--- src/rtl/lsu_dmem.sv ---
// Load/store unit: aligns byte lanes, runs a valid/ready request to data memory and
// extends load data. Optional misaligned-access trap enabled by LSU_MISALIGN_TRAP_EN.
module lsu_dmem #(
    parameter int ADDR_W = 32
) (
    input  logic              i_clk,
    input  logic              i_rst_n,
    input  logic              i_valid,
    input  logic              i_mem_read,
    input  logic              i_mem_write,
    input  logic [2:0]        i_funct3,
    input  logic [3:0]        i_mask,
    input  logic [ADDR_W-1:0] i_addr,
    input  logic [31:0]       i_wdata,
    output logic              o_stall,
    output logic              o_done,
    output logic [31:0]       o_load_data,
    output logic              o_misaligned,
    output logic              o_dmem_req,
    input  logic              i_dmem_ready,
    output logic [ADDR_W-1:0] o_dmem_addr,
    output logic              o_dmem_wen,
    output logic [3:0]        o_dmem_mask,
    output logic [31:0]       o_dmem_wdata,
    input  logic              i_dmem_rvalid,
    input  logic [31:0]       i_dmem_rdata
);

    typedef enum logic [1:0] {
        ST_IDLE = 2'd0,
        ST_REQ  = 2'd1,
        ST_RSP  = 2'd2,
        ST_DONE = 2'd3
    } state_t;

    state_t              state_q;
    logic                req_q;
    logic                done_q;
    logic                wen_q;
    logic [ADDR_W-1:0]   addr_q;
    logic [3:0]          mask_q;
    logic [31:0]         wdata_q;
    logic [31:0]         load_data_q;
    logic [1:0]          off_q;
    logic [2:0]          funct3_q;

    logic                accept;
    logic                is_byte;
    logic                is_half;
    logic [1:0]          off_d;
    logic [3:0]          mask_d;
    logic [31:0]         wdata_d;
    logic [ADDR_W-1:0]   addr_d;
    logic                trap_d;
    logic [7:0]          rbyte;
    logic [15:0]         rhalf;
    logic [31:0]         load_ext_d;

    assign accept = (state_q == ST_IDLE) && i_valid && (i_mem_read || i_mem_write);

    // Reset also forces the stall low so every output reads 0 while reset is held.
    assign o_stall = i_rst_n && (accept || (state_q == ST_REQ) || (state_q == ST_RSP));

    assign is_byte = (i_funct3[1:0] == 2'b00);
    assign is_half = (i_funct3[1:0] == 2'b01);
    assign addr_d  = {i_addr[ADDR_W-1:2], 2'b00};

    // Halves drop addr[0] and words drop addr[1:0] so the lane offset is always legal.
    always_comb begin
        off_d   = 2'b00;
        wdata_d = i_wdata;
        if (is_byte) begin
            off_d   = i_addr[1:0];
            wdata_d = {4{i_wdata[7:0]}};
        end else if (is_half) begin
            off_d   = {i_addr[1], 1'b0};
            wdata_d = {2{i_wdata[15:0]}};
        end
    end

    assign mask_d = i_mask << off_d;

`ifdef LSU_MISALIGN_TRAP_EN
    assign trap_d = (is_half && i_addr[0]) || (!is_byte && !is_half && (i_addr[1:0] != 2'b00));
`else
    assign trap_d = 1'b0;
`endif

    always_comb begin
        rbyte = i_dmem_rdata[7:0];
        case (off_q)
            2'd0: rbyte = i_dmem_rdata[7:0];
            2'd1: rbyte = i_dmem_rdata[15:8];
            2'd2: rbyte = i_dmem_rdata[23:16];
            2'd3: rbyte = i_dmem_rdata[31:24];
            default: rbyte = i_dmem_rdata[7:0];
        endcase
    end

    assign rhalf = off_q[1] ? i_dmem_rdata[31:16] : i_dmem_rdata[15:0];

    always_comb begin
        load_ext_d = i_dmem_rdata;
        case (funct3_q)
            3'b000:  load_ext_d = {{24{rbyte[7]}}, rbyte};
            3'b001:  load_ext_d = {{16{rhalf[15]}}, rhalf};
            3'b100:  load_ext_d = {24'd0, rbyte};
            3'b101:  load_ext_d = {16'd0, rhalf};
            default: load_ext_d = i_dmem_rdata;
        endcase
    end

`ifdef LSU_MISALIGN_TRAP_EN
    logic misaligned_q;

    always_ff @(posedge i_clk or negedge i_rst_n) begin
        if (!i_rst_n) begin
            misaligned_q <= 1'b0;
        end else begin
            misaligned_q <= accept && trap_d;
        end
    end

    assign o_misaligned = misaligned_q;
`else
    assign o_misaligned = 1'b0;
`endif

    always_ff @(posedge i_clk or negedge i_rst_n) begin
        if (!i_rst_n) begin
            state_q     <= ST_IDLE;
            req_q       <= 1'b0;
            done_q      <= 1'b0;
            wen_q       <= 1'b0;
            addr_q      <= '0;
            mask_q      <= 4'b0000;
            wdata_q     <= 32'd0;
            load_data_q <= 32'd0;
            off_q       <= 2'b00;
            funct3_q    <= 3'b000;
        end else begin
            done_q <= 1'b0;
            case (state_q)
                ST_IDLE: begin
                    if (accept) begin
                        if (trap_d) begin
                            state_q     <= ST_DONE;
                            done_q      <= 1'b1;
                            load_data_q <= 32'd0;
                        end else begin
                            state_q  <= ST_REQ;
                            req_q    <= 1'b1;
                            wen_q    <= i_mem_write && !i_mem_read;
                            addr_q   <= addr_d;
                            mask_q   <= mask_d;
                            wdata_q  <= wdata_d;
                            off_q    <= off_d;
                            funct3_q <= i_funct3;
                        end
                    end
                end
                ST_REQ: begin
                    if (i_dmem_ready) begin
                        req_q <= 1'b0;
                        if (wen_q) begin
                            state_q <= ST_DONE;
                            done_q  <= 1'b1;
                        end else begin
                            state_q <= ST_RSP;
                        end
                    end
                end
                ST_RSP: begin
                    if (i_dmem_rvalid) begin
                        load_data_q <= load_ext_d;
                        state_q     <= ST_DONE;
                        done_q      <= 1'b1;
                    end
                end
                ST_DONE: begin
                    state_q <= ST_IDLE;
                end
                default: begin
                    state_q <= ST_IDLE;
                    req_q   <= 1'b0;
                end
            endcase
        end
    end

    assign o_done       = done_q;
    assign o_load_data  = load_data_q;
    assign o_dmem_req   = req_q;
    assign o_dmem_addr  = addr_q;
    assign o_dmem_wen   = wen_q;
    assign o_dmem_mask  = mask_q;
    assign o_dmem_wdata = wdata_q;

endmodule

--- config.mk ---
export PLATFORM = asap7
export DESIGN_NAME = lsu_dmem
export DESIGN_NICKNAME = d
export VERILOG_FILES = /design/src/rtl/lsu_dmem.sv
export SDC_FILE = /design/constraint.sdc
export NUM_CORES = 1
export LEC_CHECK = 0
export ABC_CLOCK_PERIOD_IN_PS = 520
export BUFFER_PORTS_ARGS = -buffer_cell BUFx2_ASAP7_75t_R
export CORE_ASPECT_RATIO = 1.4
export CORE_MARGIN = 2
export CORE_UTILIZATION = 50
export CORNER = TC
export CTS_BUF_LIST = BUFx16f_ASAP7_75t_R
export DETAILED_ROUTE_END_ITERATION = 7
export PLACE_DENSITY = 0.79
export SYNTH_ARGS = -nofsm -noshare
export SYNTH_HDL_FRONTEND = slang
export SYNTH_SLANG_ARGS = --single-unit
--- constraint.sdc ---
# times in ps, capacitances in fF
create_clock -name i_clk -period 520 [get_ports i_clk]
set_input_delay 104 -clock i_clk [delete_from_list [all_inputs] [get_ports i_clk]]
set_output_delay 104 -clock i_clk [all_outputs]
set_load 1 [all_outputs]
==> impl_metrics.tcl, run 1 <==
set metrics [dict create \
    worstPathArrival_ps 262 \
    tightest_slew_ps 218 \
    dieArea_sq_um 293 \
    crit_chain "INVx1 > OR3x1 > OA211x2 > BUFx2" \
    min_path_type "register to register" \
    rr_startpoint "state_q[0]" \
    synth_seq_cells 108 \
    start_util 0.515 \
    synthCells 620 \
    drcViolationCount 0 \
    portBuffers 211 \
    path_max_fanout 9 \
    cts_setup_buffers 0 \
    slew_viol_final 0 \
    fmax_mhz 2730 \
    vias 6650 \
    nFillCells 939 \
    coreArea_sq_um 166 \
    cp-start-kind "register" \
    grt_max_degree 109 \
    vdd_ir_drop_max_mv 5.50 \
    crit_type "register to output port" \
    ant_nets 0 \
    hold_viol_final 0 \
    cts_tree "done" \
    cts-buffers-inserted 9 \
    wirelength_um 2230 \
    avgSynthCellArea_sq_um 0.138 \
    yosysSeqAreaShare 0.480 \
    grt-ovfl-total 0 \
    finalCritPeriodShare 0.704 \
    hpwl_um 1770 \
    nets 1024 \
    vias_per_cell 6.45 \
    antenna_cells 0 \
    grt_pass1_wl_um 3330 \
    boundaryPins 215 \
    synth_area_sq_um 85.4 \
    synth_top_area_share 0.480 \
    hp-start "o_load_data[11]" \
    clk_path_buf_depth 2 \
    slew_headroom 0.320 \
    cp.required_ps 416 \
    grt_pass1_vias 6160 \
    p_leak_nw 75.4 \
    first_pass_iters 4 \
    clock_sinks 108 \
    p_per_area_nw_per_um2 11800 \
    post-place-ws_ps 171 \
    yosysTopAreaCell "DFFASRHQNx1" \
    setup_tns_ps 0 \
    synth_cell_type_count 28 \
    cp_slowest_stage_delay_ps 94 \
    finClkSkew_ps 3.77 \
    worstSetupEndpointType "output port" \
    post_cts_resized 0 \
    fin_crit_ps 366 \
    power_mw 1.29 \
    drive_gt1_frac 0.397 \
    drt_iter0_drc 138 \
    path_clk_slew_ps 13 \
    yosys-top-cells-area "DFFASRHQNx1 (48%), AO21x1 (8.5%), INVx1 (6.3%), AND2x2 (4.7%), OA22x2 (3.9%)" \
    holdBufCountCts 0 \
    ys_warn_count 1 \
    htreeDepth 3 \
    final-setup-viol-count 0 \
    outcome "finished clean" \
    rsz0062_at_grt "false" \
    routedWlPerCell_um 2.16 \
    rows 56 \
    syn_to_final_growth_pct 28.1 \
    cts-root-buf "BUFx16f" \
    track_usage 0.0881 \
    cap_violations 0 \
    startpoint "state_q[1]" \
    cp_slowest_cell "DFFASRHQNx1" \
    gp_congestion 0.577 \
    fp.dieW_um 15.0 \
    clock_latency_ps 48 \
    die_height_um 19.5 \
    fin_ws_ps 154 \
    r2r_slack_ps 168 \
]
layout by cell type, fill, tap and decap left out, types with 23 or more instances in the layout:
master,n
AO21x1,83
AND2x2,46
AOI21x1,25
NAND2x1,38
BUFx2,210
OA22x2,23
TIEHIx1,108
OA211x2,28
DFFASRHQNx1,108
INVx1,124
worst max-delay path, delay by kind of cell (launching register included):
kind	cells	cell delay (ps)
AO/OA/AOI/OAI	1	37
buffers and inverters	2	50
flip-flops	1	94
AND/OR/NAND/NOR	1	32
power breakdown:
group / internal [mW] / switching [mW] / total [mW]
Clock: 0.126 / 0.101 / 0.227
Sequential: 0.422 / 0.0732 / 0.495
Combinational: 0.284 / 0.284 / 0.568
layer usage:
metal / track usage / vias to the layer above / wire length [um]
M4: 0.0523 / 136 / 310
M2: 0.166 / 3518 / 694
M6: 0 / 0 / 0
M5: 0.0389 / 2 / 151
M1: - / 2485 / -
M3: 0.176 / 509 / 1070
M7: 0 / - / 0
area by class of cell:
type / count / area, sq um / share of cell area
Timing Repair Buffer: 217 / 16.0 / 0.147
Clock buffer: 9 / 2.89 / 0.0264
Multi-Input combinational cell: 341 / 35.0 / 0.320
Tap cell: 112 / 3.27 / 0.0299
Sequential cell: 108 / 40.9 / 0.374
Inverter: 126 / 5.55 / 0.0508
Tie cell: 111 / 4.86 / 0.0444
Clock inverter: 7 / 0.846 / 0.00773
state kept, by name, indices dropped and copies added (netlist names):
signal and flops:
o_dmem_addr 30, state_q 2, off_q 2, o_dmem_wdata 32
funct3_q 3, o_dmem_mask 4, o_dmem_req 1, o_dmem_wen 1
o_done 1, o_load_data 32
per-stage QoR:
step / utilization / std cells / hold slack (ps) / instance area [sq um]
2_1_floorplan: - / 729 / 55.2 / 90.1
3_3_place_gp: 0.637 / 1015 / 57.0 / 106
3_5_place_dp: 0.637 / 1015 / 57.4 / 106
4_1_cts: 0.660 / 1031 / 57.1 / 109
5_1_grt: 0.660 / 1031 / 57.5 / 109
6_report: 0.660 / 1031 / 56.4 / 109
synth_stat cells, drive strengths merged:
cell	instances
AND2	46
OR3	17
NOR2	12
OA211	28
AND4	2
BUF	43
OA22	23
AO22	3
AOI22	20
NAND2	38
TIEHI	1
OR2	10
AND3	9
DFFASRHQN	108
AO221	3
OA21	20
AO21	83
NAND3	1
AOI21	25
INV	126
TIELO	1
NOR3	1
kinds of logic after synthesis:
family | count (synthesis) | share of synthesized area
buffers and inverters | 169 | 0.110
DFF | 108 | 0.480
other | 2 | 0.00102
AOI/OAI and AO/OA | 205 | 0.265
and+or+nand+nor | 136 | 0.145
worst paths after layout:
kind                                   end  depth (start not counted)
max in group asynchronous  o_dmem_addr[27]                          2
hold / removal             o_load_data[11]                          1
setup / recovery                   o_stall                          4
setup reg to reg            o_load_data[6]                          5
min in group asynchronous  o_load_data[29]                          2
hold reg to reg            o_load_data[11]                          1
Note: power is estimated with default switching activity, not from simulation.
==> run 2: changes to the inputs <==
--- a/config.mk
+++ b/config.mk
@@ -5,7 +5,7 @@
 export SDC_FILE = /design/constraint.sdc
 export NUM_CORES = 1
 export LEC_CHECK = 0
-export ABC_CLOCK_PERIOD_IN_PS = 520
+export ABC_CLOCK_PERIOD_IN_PS = 350
 export BUFFER_PORTS_ARGS = -buffer_cell BUFx2_ASAP7_75t_R
 export CORE_ASPECT_RATIO = 1.4
 export CORE_MARGIN = 2
==> constraint.sdc (replaced) <==
# times in ps, capacitances in fF
create_clock -name i_clk -period 350 [get_ports i_clk]
set_input_delay 70 -clock i_clk [delete_from_list [all_inputs] [get_ports i_clk]]
set_output_delay 70 -clock i_clk [all_outputs]
set_load 1 [all_outputs]
==> run 2 against run 1 <==
Compared with the run above: clock power increased by 48%; critical path depth unchanged; setup slack got worse by 140 ps; critical endpoint unchanged; utilization increased by 0.61 points; register-to-register slack got worse by 110 ps; sequential share of layout area decreased by 0.34 points; via count increased by 1.9%.
==> impl_metrics.tcl, run 2 (synthesis results as in run 1) <==
set metrics [dict create \
    grt-ovfl-total 0 \
    min_path_type "input port to asynchronous set/reset pin" \
    dieArea_sq_um 293 \
    portBuffers 211 \
    p_switching_uw 683 \
    fp.dieW_um 15.0 \
    p_leak_nw 77.8 \
    crit_type "register to output port" \
    clock_sinks 108 \
    rsz0062_at_grt "false" \
    cp_slowest_cell "DFFASRHQNx1" \
    nets 1035 \
    die_height_um 19.5 \
    fin_crit_ps 332 \
    layout_common_cells "BUFx2 (210), INVx1 (123), DFFASRHQNx1 (108), TIEHIx1 (108), AO21x1 (83)" \
    syn_to_final_growth_pct 29.3 \
    worstPathArrival_ps 262 \
    path_clk_slew_ps 15 \
    grt_pass1_vias 6151 \
    final-setup-viol-count 0 \
    vias_per_cell 6.51 \
    power_mw 1.93 \
    wirelength_um 2210 \
    drcViolationCount 0 \
    hpwl_um 1760 \
    fmax_mhz 3020 \
    finalCritPeriodShare 0.947 \
    cts-buffers-inserted 9 \
    switching_share 0.353 \
    p_per_area_nw_per_um2 17500 \
    clock_latency_ps 49 \
    gp_congestion 0.579 \
    antenna_cells 0 \
    outcome "finished clean" \
    start_util 0.515 \
    drive_gt1_frac 0.405 \
    slew_headroom 0.00152 \
    finClkSkew_ps 3.72 \
    vdd_ir_drop_max_mv 9.16 \
    fin_util 0.666 \
    cp-start-kind "register" \
    internal_power_mw 1.25 \
    cts_setup_buffers 0 \
    grt_pass1_wl_um 3360 \
    clkPwrFrac 0.175 \
    hold_viol_final 0 \
    post_cts_resized 0 \
    seq_power_share 0.372 \
    worstSetupEndpointType "output port" \
    mostFrequentLayoutCell "BUFx2" \
    cts_tree "done" \
    cp.required_ps 280 \
    holdBufCountCts 0 \
    cts-root-buf "BUFx16f" \
    ant_nets 0 \
    path_max_fanout 9 \
    cp_slowest_stage_delay_ps 94 \
    cap_violations 0 \
    first_pass_iters 4 \
    grt_max_degree 109 \
    vias 6777 \
    track_usage 0.0883 \
    tightest_slew_ps 320 \
    crit_buf_inv 2 \
    pwr-share-comb 0.453 \
    boundaryPins 215 \
    slew_viol_final 0 \
    critPathTopFamily "flip-flops" \
    setup_tns_ps 0 \
    routedWlPerCell_um 2.12 \
    rows 56 \
    coreArea_sq_um 166 \
    htreeDepth 3 \
    clk_path_buf_depth 2 \
    crit_chain "INVx1 > OR3x1 > OA211x2 > BUFx2" \
    drt_iter0_drc 226 \
]
run 2: cell types whose count changed in the layout (fill, tap and decap cells not counted), sizes merged:
cell / before / now
CKINVDC: 1 / 0
BUF: 226 / 237
run 2: area by class of cell:
cell class                      instances  area (sq um)
Fill cell                             941          55.4
Sequential cell                       108          40.9
Multi-Input combinational cell        341          35.0
Timing Repair Buffer                  228          17.3
Inverter                              126          5.55
Tie cell                              111          4.86
Tap cell                              112          3.27
Clock buffer                            9          2.89
Clock inverter                          6         0.598
run 2: stage by stage:
stage	cell area (sq um)	hold slack, ps	cells	worst slack [ps]
2_1_floorplan	90.1	48.8	729	103
3_3_place_gp	107	56.8	1026	57.4
3_5_place_dp	107	57.0	1026	54.4
4_1_cts	110	31.2	1041	17.9
5_1_grt	110	30.6	1041	10.1
6_report	110	29.8	1041	18.5
run 2: power groups by stage:
stage	clock network, mW	logic (mW)	registers [mW]
global placement	0	0.877	0.725
detailed placement	0	0.884	0.727
CTS	0.339	0.887	0.720
finish	0.337	0.875	0.720
global route	0.350	0.929	0.729
floorplan	0	0.618	0.706
run 2: metal layers:
layer / wire length (um) / GRT usage / part of all wire / up-vias
M1: - / - / - / 2506
M2: 708 / 0.171 / 0.32 / 3632
M3: 1060 / 0.174 / 0.48 / 512
M4: 294 / 0.0524 / 0.13 / 127
M5: 149 / 0.0376 / 0.067 / 0
M6: 0 / 0 / 0 / 0
M7: 0 / 0 / 0 / -
run 2: worst reg2reg max path, stage by stage, from the launching register on:
cell and delay [ps]:
DFFASRHQNx1 94, OR3x1 89, BUFx6f 46, AO21x1 25
OA22x2 25
run 2: final timing paths:
check                                from         endpoint  slack (ps)  depth (start not counted)
max                            state_q[1]          o_stall          18                          4
min                               i_rst_n  o_load_data[25]          30                          2
max reg2reg                    state_q[1]  o_load_data[24]          62                          4
min reg2reg                o_load_data[5]   o_load_data[5]          56                          1
max in group asynchronous         i_rst_n   o_load_data[4]         204                          2
min in group i_clk             i_mem_read       o_dmem_wen          33                          2
